The PDK used here is ASAP7 with modified .lib files: the timing, capacitance and power values were changed, while the .lef, .gds and wire RC files are unchanged. All results below are for the modified .lib, and differ from what the original PDK gives.

`config.mk`:
```
export PLATFORM = asap7
export DESIGN_NAME = dlfloat_operand_loader
export DESIGN_NICKNAME = d
export VERILOG_FILES = /design/src/rtl/dlfloat_pkg.sv /design/src/rtl/dlfloat_vec_counter.sv /design/src/rtl/dlfloat_operand_loader.sv
export SDC_FILE = /design/constraint.sdc
export NUM_CORES = 1
export LEC_CHECK = 0
export ABC_CLOCK_PERIOD_IN_PS = 463
export BUFFER_PORTS_ARGS = -buffer_cell BUFx3_ASAP7_75t_R
export CAP_MARGIN = 5
export CORE_ASPECT_RATIO = 2
export CORE_MARGIN = 3
export CORE_UTILIZATION = 30
export CORNER = TC
export CTS_CLUSTER_SIZE = 28
export DETAILED_ROUTE_END_ITERATION = 12
export SYNTH_ARGS = -nofsm -noshare
export SYNTH_HDL_FRONTEND = slang
export SYNTH_SLANG_ARGS = --single-unit
export TC_NLDM_LIB_FILES = /design/modified/asap7sc7p5t_AO_RVT_TT_nldm_211120.lib /design/modified/asap7sc7p5t_INVBUF_RVT_TT_nldm_220122.lib /design/modified/asap7sc7p5t_OA_RVT_TT_nldm_211120.lib /design/modified/asap7sc7p5t_SIMPLE_RVT_TT_nldm_211120.lib /design/modified/asap7sc7p5t_SEQ_RVT_TT_nldm_220123.lib
```
`constraint.sdc`:
```
# times in ps, capacitances in fF
create_clock -name clk -period 463 [get_ports clk]
set_input_delay 92.6 -clock clk [delete_from_list [all_inputs] [get_ports clk]]
set_output_delay 92.6 -clock clk [all_outputs]
set_load 0.5 [all_outputs]
```
`src/rtl/dlfloat_pkg.sv`:
```
// Shared DLFloat16 constants and the operand loader state encoding.
package dlfloat_pkg;

  localparam int unsigned DLF_W      = 16;
  localparam int unsigned DLF_EXP_W  = 6;
  localparam int unsigned DLF_MANT_W = 9;
  localparam int unsigned DLF_BIAS   = 31;

  localparam logic [DLF_W-1:0] DLF_NAN  = 16'hFFFF;
  localparam logic [DLF_W-1:0] DLF_ZERO = 16'h0000;

  typedef enum logic [2:0] {
    A_LO = 3'd0,
    A_HI = 3'd1,
    B_LO = 3'd2,
    B_HI = 3'd3,
    HOLD = 3'd4
  } ld_state_e;

endpackage

```
`src/rtl/dlfloat_vec_counter.sv`:
```
// Pair position counter within a dot-product vector: wraps at VEC_LEN,
// cleared by reset or flush, decodes first/last pair.
module dlfloat_vec_counter #(
  parameter int unsigned VEC_LEN = 4
) (
  input  logic clk,
  input  logic rst,
  input  logic flush,
  input  logic advance,
  output logic first,
  output logic last
);

  localparam int unsigned CNT_W = (VEC_LEN > 1) ? $clog2(VEC_LEN) : 1;
  localparam logic [CNT_W-1:0] LAST_CNT = CNT_W'(VEC_LEN - 1);

  logic [CNT_W-1:0] pair_cnt;

  // Flush takes priority over a handoff so a dropped pair never counts.
  always_ff @(posedge clk) begin
    if (rst || flush) begin
      pair_cnt <= '0;
    end else if (advance) begin
      pair_cnt <= (pair_cnt == LAST_CNT) ? '0 : pair_cnt + CNT_W'(1);
    end
  end

  assign first = (pair_cnt == '0);
  assign last  = (pair_cnt == LAST_CNT);

endmodule

```
`src/rtl/dlfloat_operand_loader.sv`:
```
// Byte-serial to DLFloat16 operand-pair loader with valid/ready handoff.
// Optional operand zero/NaN flags are built when DLFLOAT_OPCHK_EN is defined.
module dlfloat_operand_loader
  import dlfloat_pkg::*;
#(
  parameter int unsigned VEC_LEN = 4
) (
  input  logic             clk,
  input  logic             rst,
  input  logic [7:0]       byte_in,
  input  logic             byte_valid,
  output logic             byte_ready,
  input  logic             flush,
  output logic [DLF_W-1:0] op_a,
  output logic [DLF_W-1:0] op_b,
  output logic             op_valid,
  input  logic             op_ready,
  output logic             op_first,
  output logic             op_last,
  output logic             op_zero,
  output logic             op_nan
);

  ld_state_e state;
  logic      accept;
  logic      handoff;
  logic      cnt_first;
  logic      cnt_last;

  assign byte_ready = (state != HOLD);
  assign op_valid   = (state == HOLD);
  assign accept     = byte_valid && byte_ready;
  assign handoff    = op_valid && op_ready;

  // Byte assembly FSM; flush restarts the pair but keeps the operand bytes.
  always_ff @(posedge clk) begin
    if (rst) begin
      state <= A_LO;
      op_a  <= '0;
      op_b  <= '0;
    end else if (flush) begin
      state <= A_LO;
    end else begin
      case (state)
        A_LO: if (accept) begin op_a[7:0]  <= byte_in; state <= A_HI; end
        A_HI: if (accept) begin op_a[15:8] <= byte_in; state <= B_LO; end
        B_LO: if (accept) begin op_b[7:0]  <= byte_in; state <= B_HI; end
        B_HI: if (accept) begin op_b[15:8] <= byte_in; state <= HOLD; end
        HOLD: if (op_ready) state <= A_LO;
        default: state <= A_LO;
      endcase
    end
  end

  dlfloat_vec_counter #(
    .VEC_LEN (VEC_LEN)
  ) u_vec_counter (
    .clk     (clk),
    .rst     (rst),
    .flush   (flush),
    .advance (handoff),
    .first   (cnt_first),
    .last    (cnt_last)
  );

  assign op_first = op_valid && cnt_first;
  assign op_last  = op_valid && cnt_last;

`ifdef DLFLOAT_OPCHK_EN
  logic             nan_q;
  logic             zero_q;
  logic             nan_n;
  logic [DLF_W-1:0] b_full;

  assign b_full = {byte_in, op_b[7:0]};
  assign nan_n  = (op_a == DLF_NAN) || (b_full == DLF_NAN);

  // Flags are captured on the final byte, from the operands as they enter HOLD.
  always_ff @(posedge clk) begin
    if (rst) begin
      nan_q  <= 1'b0;
      zero_q <= 1'b0;
    end else if (!flush && (state == B_HI) && accept) begin
      nan_q  <= nan_n;
      zero_q <= !nan_n && ((op_a == DLF_ZERO) || (b_full == DLF_ZERO));
    end
  end

  assign op_nan  = op_valid && nan_q;
  assign op_zero = op_valid && zero_q;
`else
  assign op_nan  = 1'b0;
  assign op_zero = 1'b0;
`endif

endmodule

```
`asap7_excerpts/config.mk`:
```
# Excerpt of asap7/config.mk
# A value set with ?= is a default, which the design's own settings replace.
export DONT_USE_CELLS          = *x1p*_ASAP7* *xp*_ASAP7*
export DONT_USE_CELLS          += SDF* ICG*
export IO_PLACER_H             ?= M4
export IO_PLACER_V             ?= M5
export PLACE_DENSITY ?= 0.60
export MIN_ROUTING_LAYER       ?= M2
export MIN_CLK_ROUTING_LAYER   ?= M4
export MAX_ROUTING_LAYER       ?= M7
```
`asap7_excerpts/tech.lef`:
```
# Excerpt of asap7/lef/asap7_tech_1x_201209.lef
LAYER M2
  TYPE ROUTING ;
  DIRECTION HORIZONTAL ;
  WIDTH 0.018 ;
  PITCH 0.045 0.036 ;
END M2
LAYER M3
  TYPE ROUTING ;
  DIRECTION VERTICAL ;
  PITCH 0.036 ;
  WIDTH 0.018 ;
END M3
LAYER M4
  TYPE ROUTING ;
  DIRECTION HORIZONTAL ;
  PITCH 0.048 ;
  WIDTH 0.024 ;
END M4
LAYER M5
  TYPE ROUTING ;
  DIRECTION VERTICAL ;
  PITCH 0.048 ;
  WIDTH 0.024 ;
END M5
LAYER M6
  TYPE ROUTING ;
  DIRECTION HORIZONTAL ;
  PITCH 0.064 ;
  WIDTH 0.032 ;
END M6
LAYER M7
  TYPE ROUTING ;
  DIRECTION VERTICAL ;
  PITCH 0.064 ;
  WIDTH 0.032 ;
  TYPE ROUTING ;
  DIRECTION VERTICAL ;
END M7
# Excerpt of asap7/lef/asap7sc7p5t_28_R_1x_220121a.lef
SITE asap7sc7p5t
  CLASS CORE ;
  SIZE 0.054 BY 0.270 ;
END asap7sc7p5t
```
`asap7_excerpts/setRC.tcl`:
```
# Excerpt of asap7/setRC.tcl
# Resistance in kohm and capacitance in fF, per um of wire. Final timing uses extracted values instead.
set_layer_rc -layer M2 -resistance 4.62311E-02 -capacitance 1.84542E-01
set_layer_rc -layer M3 -resistance 3.63251E-02 -capacitance 1.53955E-01
set_layer_rc -layer M4 -resistance 2.03083E-02 -capacitance 1.89434E-01
set_layer_rc -layer M5 -resistance 1.93005E-02 -capacitance 1.71593E-01
set_layer_rc -layer M6 -resistance 1.18619E-02 -capacitance 1.76146E-01
set_layer_rc -layer M7 -resistance 1.25311E-02 -capacitance 1.47030E-01
set_wire_rc -signal -resistance 3.23151E-02 -capacitance 1.73323E-01
set_wire_rc -clock -resistance 5.13971E-02 -capacitance 1.44549E-01
```
`asap7_excerpts/modified/cells.lib`:
```
/* modified .lib (not the original values) */
/* An excerpt, not the whole library; the values are the modified ones that the flow read. Cells:
   for some kinds of gate, the type with the most total area after synthesis (run 1). It also covers
   part of the worst setup path after synthesis (run 1). Some of that path's arcs have their delay
   table, with only the index points near the path's slews and loads. Where several tables fit an
   arc's edges, the slowest sets its delay; tables that set no delay on this path are left out.
   Further tables are examples, with their first few index points only. Units and nominal
   conditions, the same in each file, are given once. Everything else is left out. */
/* /design/modified/asap7sc7p5t_AO_RVT_TT_nldm_211120.lib (modified) */
library (asap7sc7p5t_AO_RVT_TT_nldm_211120) {
  delay_model : table_lookup;
  capacitive_load_unit (1,ff);
  leakage_power_unit : "1pW";
  time_unit : "1ps";
  voltage_unit : "1V";
  nom_voltage : 0.7;
  lu_table_template (delay_template_7x7_x1) {
    variable_1 : input_net_transition;
    variable_2 : total_output_net_capacitance;
  }
  cell (AO21x1_ASAP7_75t_R) {
    area : 0.08748;
    leakage_power () {
      value : 191.706;
    }
    pin (Y) {
      direction : output;
      function : "(A1 * A2) + (B)";
      max_capacitance : 46.08;
      timing () {
        related_pin : "A1";
        timing_sense : positive_unate;
        timing_type : combinational;
        cell_rise (delay_template_7x7_x1) {
          index_1 ("5, 10, 20");
          index_2 ("0.72, 1.44");
          values ( \
            "15.4822, 18.521", \
            "16.511, 19.5483", \
            "18.4006, 21.4412" \
          );
        }
      }
    }
    pin (A1) {
      direction : input;
      capacitance : 0.467061;
    }
    pin (A2) {
      direction : input;
      capacitance : 0.478817;
    }
    pin (B) {
      direction : input;
      capacitance : 0.479419;
    }
  }
}
/* /design/modified/asap7sc7p5t_INVBUF_RVT_TT_nldm_220122.lib (modified) */
library (asap7sc7p5t_INVBUF_RVT_TT_nldm_211120) {
  lu_table_template (delay_template_7x7_x1) {
    variable_1 : input_net_transition;
    variable_2 : total_output_net_capacitance;
  }
  cell (BUFx6f_ASAP7_75t_R) {
    area : 0.1458;
    leakage_power () {
      value : 413.365;
    }
    pin (Y) {
      direction : output;
      function : "A";
      max_capacitance : 184.32;
      timing () {
        related_pin : "A";
        timing_sense : positive_unate;
        timing_type : combinational;
        cell_fall (delay_template_7x7_x1) {
          index_1 ("5, 10, 20, 40");
          index_2 ("5.76, 11.52, 23.04");
          values ( \
            "11.2247, 13.5557, 17.7167", \
            "12.3604, 14.6962, 18.8636", \
            "14.5569, 16.893, 21.0504", \
            "18.3534, 20.7706, 24.9621" \
          );
        }
      }
    }
    pin (A) {
      direction : input;
      capacitance : 1.22693;
    }
  }
  cell (INVx1_ASAP7_75t_R) {
    area : 0.04374;
    leakage_power () {
      value : 66.5064;
    }
    pin (Y) {
      direction : output;
      function : "!A";
      max_capacitance : 46.08;
      timing () {
        related_pin : "A";
        timing_sense : negative_unate;
        timing_type : combinational;
        cell_rise (delay_template_7x7_x1) {
          index_1 ("5, 10, 20");
          index_2 ("0.72, 1.44, 2.88");
          values ( \
            "4.62779, 6.59364, 10.4356", \
            "5.82857, 7.78265, 11.5996", \
            "7.76744, 10.23, 14.1803" \
          );
        }
      }
    }
    pin (A) {
      direction : input;
      capacitance : 0.700519;
    }
  }
}
/* /design/modified/asap7sc7p5t_OA_RVT_TT_nldm_211120.lib (modified) */
library (asap7sc7p5t_OA_RVT_TT_nldm_211120) {
  lu_table_template (delay_template_7x7_x1) {
    variable_1 : input_net_transition;
    variable_2 : total_output_net_capacitance;
  }
  power_lut_template (power_template_7x7_x1) {
    variable_1 : input_transition_time;
    variable_2 : total_output_net_capacitance;
  }
  cell (OA211x2_ASAP7_75t_R) {
    area : 0.11664;
    leakage_power () {
      value : 269.358;
    }
    pin (Y) {
      direction : output;
      function : "(A1 * B * C) + (A2 * B * C)";
      max_capacitance : 92.16;
      timing () {
        related_pin : "B";
        timing_sense : positive_unate;
        timing_type : combinational;
        when : "(A1 * !A2 * C)";
        cell_rise (delay_template_7x7_x1) {
          index_1 ("5, 10, 20");
          index_2 ("1.44, 2.88");
          values ( \
            "30.6453, 35.372", \
            "32.1019, 36.8238", \
            "34.8286, 39.5482" \
          );
        }
      }
      internal_power () {
        related_pin : "C";
        when : "(!A1 * A2 * B)";
        rise_power (power_template_7x7_x1) {
          index_1 ("5, 10");
          index_2 ("1.44, 2.88, 5.76");
          values ( \
            "0.197047, 0.20352, 0.211789", \
            "0.194983, 0.201601, 0.210439" \
          );
        }
      }
    }
    pin (A1) {
      direction : input;
      capacitance : 0.512497;
    }
    pin (A2) {
      direction : input;
      capacitance : 0.542753;
    }
    pin (B) {
      direction : input;
      capacitance : 0.413503;
    }
    pin (C) {
      direction : input;
      capacitance : 0.424677;
    }
  }
}
/* /design/modified/asap7sc7p5t_SIMPLE_RVT_TT_nldm_211120.lib (modified) */
library (asap7sc7p5t_SIMPLE_RVT_TT_nldm_211120) {
  lu_table_template (delay_template_7x7_x1) {
    variable_1 : input_net_transition;
    variable_2 : total_output_net_capacitance;
  }
  power_lut_template (power_template_7x7_x1) {
    variable_1 : input_transition_time;
    variable_2 : total_output_net_capacitance;
  }
  cell (AND3x1_ASAP7_75t_R) {
    area : 0.08748;
    leakage_power () {
      value : 174.315;
    }
    pin (Y) {
      direction : output;
      function : "(A * B * C)";
      max_capacitance : 46.08;
      timing () {
        related_pin : "A";
        timing_sense : positive_unate;
        timing_type : combinational;
        cell_rise (delay_template_7x7_x1) {
          index_1 ("5, 10");
          index_2 ("0.72, 1.44, 2.88");
          values ( \
            "17.3035, 20.2916, 25.4018", \
            "18.3272, 21.3527, 26.4042" \
          );
        }
      }
    }
    pin (A) {
      direction : input;
      capacitance : 0.460009;
    }
    pin (B) {
      direction : input;
      capacitance : 0.431352;
    }
    pin (C) {
      direction : input;
      capacitance : 0.430786;
    }
  }
  cell (NAND2x1_ASAP7_75t_R) {
    area : 0.08748;
    leakage_power () {
      value : 100.359;
    }
    pin (Y) {
      direction : output;
      function : "(!A) + (!B)";
      max_capacitance : 46.08;
      timing () {
        related_pin : "B";
        timing_sense : negative_unate;
        timing_type : combinational;
        cell_rise (delay_template_7x7_x1) {
          index_1 ("5, 10");
          index_2 ("0.72, 1.44, 2.88");
          values ( \
            "6.31425, 8.61195, 13.0081", \
            "7.6215, 9.87645, 14.2817" \
          );
        }
      }
      internal_power () {
        related_pin : "B";
        rise_power (power_template_7x7_x1) {
          index_1 ("5, 10, 20");
          index_2 ("0.72, 1.44, 2.88");
          values ( \
            "0.222979, 0.231849, 0.239033", \
            "0.214207, 0.221157, 0.229195", \
            "0.205529, 0.210817, 0.218827" \
          );
        }
      }
    }
    pin (A) {
      direction : input;
      capacitance : 1.04959;
    }
    pin (B) {
      direction : input;
      capacitance : 1.04975;
    }
  }
  cell (NAND2x2_ASAP7_75t_R) {
    area : 0.1458;
    pin (Y) {
      direction : output;
      function : "(!A) + (!B)";
      max_capacitance : 92.16;
      timing () {
        related_pin : "B";
        timing_sense : negative_unate;
        timing_type : combinational;
        cell_fall (delay_template_7x7_x1) {
          index_1 ("5, 10, 20");
          index_2 ("1.44, 2.88, 5.76");
          values ( \
            "5.01802, 6.61368, 9.7485", \
            "6.21011, 7.8519, 11.0116", \
            "7.77502, 9.95595, 13.4109" \
          );
        }
      }
    }
    pin (A) {
      direction : input;
      capacitance : 2.03737;
    }
    pin (B) {
      direction : input;
      capacitance : 2.16189;
    }
  }
  cell (NOR2x1_ASAP7_75t_R) {
    area : 0.08748;
    leakage_power () {
      value : 88.6278;
    }
    pin (Y) {
      direction : output;
      function : "(!A * !B)";
      max_capacitance : 46.08;
      timing () {
        related_pin : "A";
        timing_sense : negative_unate;
        timing_type : combinational;
        cell_rise (delay_template_7x7_x1) {
          index_1 ("5, 10, 20");
          index_2 ("0.72, 1.44, 2.88");
          values ( \
            "7.59685, 9.89336, 14.4175", \
            "8.8276, 11.1422, 15.6899", \
            "10.7817, 13.3573, 17.9294" \
          );
        }
      }
    }
    pin (A) {
      direction : input;
      capacitance : 1.08147;
    }
    pin (B) {
      direction : input;
      capacitance : 1.09855;
    }
  }
  cell (OR4x1_ASAP7_75t_R) {
    area : 0.10206;
    leakage_power () {
      value : 87.9386;
    }
    pin (Y) {
      direction : output;
      function : "(A) + (B) + (C) + (D)";
      max_capacitance : 46.08;
      timing () {
        related_pin : "D";
        timing_sense : positive_unate;
        timing_type : combinational;
        cell_fall (delay_template_7x7_x1) {
          index_1 ("10, 20, 40");
          index_2 ("0.72, 1.44");
          values ( \
            "37.3078, 41.3254", \
            "39.1535, 43.1918", \
            "42.5316, 46.5581" \
          );
        }
      }
    }
    pin (A) {
      direction : input;
      capacitance : 0.47694;
    }
    pin (B) {
      direction : input;
      capacitance : 0.441484;
    }
    pin (C) {
      direction : input;
      capacitance : 0.438222;
    }
    pin (D) {
      direction : input;
      capacitance : 0.453786;
    }
  }
  cell (TIELOx1_ASAP7_75t_R) {
    area : 0.04374;
    leakage_power () {
      value : 2.76484;
    }
    pin (L) {
      direction : output;
      function : "0";
    }
  }
  cell (XNOR2x2_ASAP7_75t_R) {
    area : 0.16038;
    leakage_power () {
      value : 366.632;
    }
    pin (Y) {
      direction : output;
      function : "(A * B) + (!A * !B)";
      max_capacitance : 92.16;
      timing () {
        related_pin : "A";
        timing_sense : positive_unate;
        timing_type : combinational;
        when : "B";
        cell_rise (delay_template_7x7_x1) {
          index_1 ("5, 10, 20");
          index_2 ("1.44, 2.88, 5.76");
          values ( \
            "13.6299, 15.9301, 19.8804", \
            "14.3485, 16.6485, 20.5995", \
            "15.7478, 18.0401, 21.9765" \
          );
        }
      }
    }
    pin (A) {
      direction : input;
      capacitance : 0.924022;
    }
    pin (B) {
      direction : input;
      capacitance : 0.893331;
    }
  }
}
/* /design/modified/asap7sc7p5t_SEQ_RVT_TT_nldm_220123.lib (modified) */
library (asap7sc7p5t_SEQ_RVT_TT_nldm_220123) {
  lu_table_template (delay_template_7x7) {
    variable_1 : input_net_transition;
    variable_2 : total_output_net_capacitance;
  }
  power_lut_template (passive_power_template_7x1) {
    variable_1 : input_transition_time;
  }
  cell (DFFHQNx1_ASAP7_75t_R) {
    area : 0.2916;
    leakage_power () {
      value : 215.953;
    }
    pin (QN) {
      direction : output;
      function : "IQN";
      max_capacitance : 46.08;
      timing () {
        related_pin : "CLK";
        timing_sense : non_unate;
        timing_type : rising_edge;
        cell_rise (delay_template_7x7) {
          index_1 ("5, 10");
          index_2 ("0.72, 1.44, 2.88");
          values ( \
            "35.1642, 38.8189, 44.7712", \
            "36.4585, 40.1173, 46.0709" \
          );
        }
      }
    }
    pin (CLK) {
      direction : input;
      capacitance : 0.488978;
      internal_power () {
        when : "(!D * !QN)";
        fall_power (passive_power_template_7x1) {
          index_1 ("5, 10, 20");
          values ( \
            "0.602529, 0.598925, 0.592731" \
          );
        }
      }
    }
    pin (D) {
      direction : input;
      capacitance : 0.575587;
    }
    ff (IQN,IQNN) {
      clocked_on : "CLK";
      next_state : "!D";
    }
  }
}
```
The following results are with the modified .lib, not the original.
== The excerpt's cells in the synthesized netlist (run 1) ==
{| class="wikitable"
|+ Instances and area
! cell type !! number !! total area (sq um)
|-
| DFFHQNx1 || 37 || 10.789
|-
| OA211x2 || 32 || 3.732
|-
| NAND2x1 || 32 || 2.799
|-
| INVx1 || 40 || 1.750
|-
| BUFx6f || 6 || 0.875
|-
| OR4x1 || 3 || 0.306
|-
| NAND2x2 || 2 || 0.292
|-
| AND3x1 || 3 || 0.262
|-
| NOR2x1 || 3 || 0.262
|-
| AO21x1 || 2 || 0.175
|-
| XNOR2x2 || 1 || 0.160
|-
| TIELOx1 || 1 || 0.044
|-
| types not in the excerpt (9) || 17 || 1.662
|-
| total || 179 || 23.109
|}

== Slew, load and delay along the worst setup path after synthesis (run 1) ==
Ideal clock, no wire load.

* Kind: input to register
* Arrival at the input port: 92.6 ps

{| class="wikitable"
|+ Arc by arc
! cell type !! pins !! edge in and out !! input transition (ps) !! fanout !! load (fF) !! cell delay (ps)
|-
| NAND2x2 || B to Y || rise to fall || 0.0 || 4 || 1.80 || 4.2
|-
| OR4x1 || D to Y || fall to fall || 10.2 || 1 || 1.23 || 40.2
|-
| BUFx6f || A to Y || fall to fall || 17.7 || 7 || 7.53 || 14.8
|-
| BUFx6f || A to Y || fall to fall || 8.3 || 10 || 6.44 || 12.2
|-
| NAND2x1 || B to Y || fall to rise || 7.4 || 1 || 0.41 || 6.0
|-
| OA211x2 || B to Y || rise to rise || 10.0 || 1 || 0.58 || 29.3
|}

* Arrival time: 199.3 ps
* Required time: 447.7 ps
* Setup slack: 248.5 ps

The following results are with the modified .lib, not the original.
==> metrics, run 1 <==
status complete, no violations; slowest CP cell DFFHQNx1; Syn Inst Count between 150 and 200; max-slew violations 0; worst-path maximum fanout 7; routed wire length between 500 and 600 µm; Setup Skew 1.49 ps; Max Root-Sink Buffers 2; sequential fraction of the synthesis area 0.467; std cell rows 45; Num CTS Buffers 5; P_leak 32.6 nW; Reg clk slew, reported paths 13 ps; M4 usage 0.0235; share of layout cells above drive strength 1 0.434; Max VDD drop between 1.5 and 2 mV; Worst-Skew Late Latency about 33 ps; Die H roughly 18 µm; Max-cap violations 0; vias in the first global route about 1,600; # DRC 0; WL/cell around 1.8 µm; Mapped Area 23.1 µm²; Worst setup EP type output pin; vias per cell 5.11; nets 234; global route overflow 0; GP Congestion just over 0.5; Worst Hold Class reg -> reg; Unique masters post-synth 21; RSZ-0062 raised after global routing false; # port buffers 48; ant diodes 0; DPL Wire Length 456 µm; post-layout minimum cycle time ~260 ps; root buf cell BUFx4; synthesized flop and latch total 37; CP cell instances NAND2x2, OR4x2, INVx1, BUFx3; GRT M2 Usage 0.0473; Initial Utilization 0.309; f_max between 3000 and 4000 MHz; Vias 1,589; CP required 370 ps; P&R area growth vs syn 26.0%; Slew @ Worst Pin 143 ps; period utilization 0.566; CTS resizes 0; PwrDens between 5000 and 6000 nW/µm²; CTS tree done; Syn Area/Cell roughly 0.13 µm²; placed inst area between 20 and 30 µm²; H-tree lvl count 2; Tot GR Track Use 0.0314; finished layout cell area a little under 30 µm²; Final TNS setup 0 ps; M3 Use GR 0.0627; Die Wd between 10 and 15 µm; First-pass DRT Iterations 2; Post-CTS Hold Fix Bufs 0; crit path buf inv count 2; kind of critical path reg -> out; post-CTS setup buffers 0; Sink Count 37; DIE AREA 225 µm²; Final ANT Viol Nets 0; final setup fails 0; final hold viol count 0; 1st-iter DRT viols 36; Max stage delay on crit path just over 60 ps; # IOs approximately 50; Worst Setup Start Kind flop; pin count of the biggest net entering global routing 33; first-pass GRT wire length 863 µm; gate family responsible for the most delay along the worst path flip-flops; Core ar. approximately 75 µm²; WP data arrival 169 ps; Yosys warning count 1; Max-slew headroom 0.554; GR peak layer M3
==> power by group <==
part / total [W] / switching [W] / internal [W] / leakage, nW
Combinational: 0.0000158 / 0.00000765 / 0.00000811 / 24.1
Sequential: 0.000106 / 0.00000209 / 0.000103 / 7.67
Clock: 0.0000500 / 0.0000301 / 0.0000199 / 0.810
==> routing by layer <==
layer  wire [µm]  part of all wire  vias to the layer above
M1             -                 -                      648
M3           273              0.48                       94
M5            48             0.085                        0
M7             0                 0                        -
M4            77              0.14                       31
M6             0                 0                        0
M2           164              0.29                      816
==> cell type report <==
class	instances	area [µm²]
inverter	40	1.75
clock buffer	7	0.700
sequential	37	10.8
fill	414	45.7
timing repair buffer	48	4.20
multi-input combinational	87	8.97
tie	2	0.0875
tap	90	2.62
==> worst paths after layout <==
| check | from | cells past startpoint | slack, ps | end |
|---|---|---|---|---|
| setup / recovery | state[0] | 4 | 201 | op_last |
| hold / removal | state[2] | 1 | 60 | state[0] |
| setup reg to reg | state[2] | 3 | 231 | op_b[10] |
| hold reg to reg | state[2] | 1 | 60 | state[0] |
==> placed cells by master (no fill, tap or decap) <==
cell,count
AO32x1,1
XNOR2x2,1
BUFx3,48
AND2x2,2
NAND2x1,32
AND3x1,3
OR4x1,3
AO21x1,2
INVx1,40
BUFx2,1
NOR2x1,3
DFFHQNx1,37
BUFx4f,1
OA211x2,32
OR4x2,2
AND4x2,1
OR3x1,2
BUFx4,5
XOR2x2,1
NAND2x2,2
TIELOx1,2
==> registers in the layout, indices dropped and copies added (netlist names) <==
name	cells
u_vec_counter.pair_cnt	2
state	3
op_b	16
op_a	16
==> Yosys cell counts <==
master	instances	area, µm²
AND2x2	2	0.175
AND3x1	3	0.262
AND4x2	1	0.117
AO21x1	2	0.175
AO32x1	1	0.117
BUFx2	5	0.365
BUFx3	1	0.0875
BUFx4f	2	0.233
BUFx6f	6	0.875
DFFHQNx1	37	10.8
INVx1	40	1.75
NAND2x1	32	2.80
NAND2x2	2	0.292
NOR2x1	3	0.262
OA211x2	32	3.73
OR3x1	2	0.175
OR4x1	3	0.306
OR4x2	2	0.233
TIELOx1	1	0.0437
XNOR2x2	1	0.160
XOR2x2	1	0.160
==> worst reg2reg max path: stages (launching register included) <==
cell and delay, ps:
DFFHQNx1 58, NAND2x2 12, OR4x1 87, OA211x2 70
==> stage by stage <==
step | setup WS (ps) | power (W) | util | cells | hold slack [ps]
2_1_floorplan | 248 | 0.000118 | - | 180 | 54.6
3_3_place_gp | 189 | 0.000124 | 0.380 | 304 | 58.3
3_5_place_dp | 189 | 0.000124 | 0.380 | 304 | 59.9
4_1_cts | 201 | 0.000173 | 0.389 | 311 | 59.9
5_1_grt | 196 | 0.000177 | 0.389 | 311 | 61.8
6_report | 201 | 0.000171 | 0.389 | 311 | 59.6
==> cells by family after synthesis <==
group,count (synthesis),share of synthesized area
DFF,37,0.467
and+or+nand+nor,50,0.200
buffers and inverters,54,0.143
other,1,0.00189
AOI/OAI and AO/OA,35,0.174
xor gates and xnor gates,2,0.0139
Note: power is estimated with default switching activity, not from simulation.
==> inputs of run 2 (changes only) <==
--- a/config.mk
+++ b/config.mk
@@ -5,7 +5,7 @@
 export SDC_FILE = /design/constraint.sdc
 export NUM_CORES = 1
 export LEC_CHECK = 0
-export ABC_CLOCK_PERIOD_IN_PS = 463
+export ABC_CLOCK_PERIOD_IN_PS = 260
 export BUFFER_PORTS_ARGS = -buffer_cell BUFx3_ASAP7_75t_R
 export CAP_MARGIN = 5
 export CORE_ASPECT_RATIO = 2
==> constraint.sdc (replaced) <==
# times in ps, capacitances in fF
create_clock -name clk -period 260 [get_ports clk]
set_input_delay 52 -clock clk [delete_from_list [all_inputs] [get_ports clk]]
set_output_delay 52 -clock clk [all_outputs]
set_load 0.5 [all_outputs]
The following results are with the modified .lib, not the original.
==> run 2 against run 1 <==
Design area rose by 1.6%. Sequential share of layout area fell by 0.57 points. Via count rose by 0.63%. Critical path type unchanged.
==> metrics, run 2 (synthesized netlist as in run 1, its figures left out) <==
pin count of the biggest net entering global routing 33 (unchanged); gate family responsible for the most delay along the worst path flip-flops; std cell rows 45 (unchanged); Reg clk slew, reported paths 14 ps (about the same); RSZ-0062 raised after global routing false; WL/cell 1.75 µm (-3.5%); Max VDD drop 2.57 mV (+63%); 1st-iter DRT viols 30 (-17%); commonest non-fill, non-tap cell in the layout BUFx3; commonest non-fill, non-tap cells in the layout BUFx3 (52), INVx1 (40), DFFHQNx1 (37); Storage cell area 10.8 µm² (unchanged); Max-cap violations 0 (unchanged); H-tree lvl count 2 (unchanged); Setup Skew 2.22 ps (+0.732 ps); Final TNS setup 0 ps (unchanged); nets 238 (+1.7%); finished layout cell area 29.6 µm² (+1.6%); Gate power share 0.091 (about the same); # DRC 0 (unchanged); Worst-Skew Late Latency 34 ps (about the same); max-slew violations 0 (unchanged); # IOs 51 (unchanged); sequential power share 0.602 (-0.014); Worst setup EP type output pin; Sink Count 37 (unchanged); Non-Filler Instances 316 (+1.6%); CTS tree done; first-pass GRT wire length 858 µm (-0.58%); Num CTS Buffers 5 (unchanged); Die Wd 12.2 µm (unchanged); DPL Wire Length 452 µm (-0.90%); share of layout cells above drive strength 1 0.447 (+0.0125); internal power 0.000238 W (+81%); routed wire length 554 µm (-1.9%); post-layout minimum cycle time 221 ps; ant diodes 0 (unchanged); f_max 4520 MHz; Top Registers op_a: 16 flops, op_b: 16 flops, state: 3 flops; Max Root-Sink Buffers 2 (unchanged); Vias 1,599 (+0.63%); WP data arrival 169 ps (about the same); Max-slew headroom 0.637 (+0.0837); CP Depth 4 (unchanged); CTS resizes 0 (unchanged); Final ANT Viol Nets 0 (unchanged); vias in the first global route 1,617 (+3.1%); final setup fails 0 (unchanged); GP Congestion 0.511 (+1.4%); Fillers 400 (-3.4%); Die H 18.4 µm (unchanged); switch share 0.237 (+0.00484); Worst Setup Start Kind flop; post-placement cell count 308 (+1.3%); Worst R2R Path Depth 5 (+2); Post-CTS Hold Fix Bufs 0 (unchanged); # port buffers 48 (unchanged); Multi-input gate area 8.97 µm² (unchanged); global route overflow 0 (unchanged); Initial Utilization 0.309 (unchanged); PwrDens 10,500 nW/µm² (+79%); crit path buf inv count 2 (unchanged); kind of critical path reg -> out; worst-path maximum fanout 7 (unchanged); Max stage delay on crit path 60 ps (about the same); Core ar. 74.8 µm² (unchanged); Hold Path Depth 3 (+2); Slew @ Worst Pin 116 ps (-26.8 ps); CP required 208 ps (-162 ps); P_leak 33.5 nW (+2.7%); DIE AREA 225 µm² (unchanged); placed inst area 28.8 µm² (+1.2%); Worst Hold Class in -> reg; Clk pwr share 0.307 (+0.015); final hold viol count 0 (unchanged); sw power 0.0000740 W (+86%); First-pass DRT Iterations 3 (+1); Tot GR Track Use 0.0311 (-0.000302); status complete, no violations; vias per cell 5.06 (-0.96%); period utilization 0.850; root buf cell BUFx4; slowest CP cell DFFHQNx1; post-CTS setup buffers 0 (unchanged); P&R area growth vs syn 28.0%; CP cell instances NAND2x2, OR4x2, INVx1, BUFx3
[run 2: final cells by class]
| class | count | area share |
|---|---|---|
| Timing Repair Buffer | 52 | 0.154 |
| Inverter | 40 | 0.0592 |
| Tie cell | 2 | 0.00296 |
| Multi-Input combinational cell | 87 | 0.303 |
| Clock inverter | 1 | 0.00197 |
| Tap cell | 90 | 0.0888 |
| Clock buffer | 7 | 0.0251 |
| Sequential cell | 37 | 0.365 |
[run 2: tightest hold or removal path: stages]
cell and delay [ps]:
BUFx3 8, NOR2x1 11, AND3x1 14
[run 2: worst paths after layout]
kind / endpoint / slack, ps / from
min reg2reg: state[0] / 59 / state[2]
min: state[0] / 42 / rst
max: op_last / 39 / state[0]
max reg2reg: op_b[15] / 77 / state[2]
[run 2: stage by stage]
stage	hold slack (ps)	total power [W]	setup WS (ps)	util
2_1_floorplan	54.6	0.000210	79.9	-
3_3_place_gp	58.1	0.000222	71.7	0.385
3_5_place_dp	58.4	0.000222	71.9	0.385
4_1_cts	41.2	0.000314	38.0	0.395
5_1_grt	42.6	0.000322	32.6	0.395
6_report	41.5	0.000312	38.9	0.395
[run 2: per-layer routing]
metal | vias up | track usage | share of wire | wire (µm)
M2 | 816 | 0.0478 | 0.30 | 164
M3 | 93 | 0.0621 | 0.48 | 265
M1 | 657 | - | - | -
M6 | 0 | 0 | 0 | 0
M4 | 33 | 0.0217 | 0.13 | 74
M5 | 0 | 0.0218 | 0.088 | 49
M7 | - | 0 | 0 | 0
[run 2: power by group through the flow]
stage	registers (W)	logic (W)	clock network, W
finish	0.000188	0.0000282	0.0000957
global route	0.000188	0.0000306	0.000104
CTS	0.000188	0.0000290	0.0000976
detailed placement	0.000193	0.0000288	0
global placement	0.000193	0.0000289	0
floorplan	0.000192	0.0000183	0
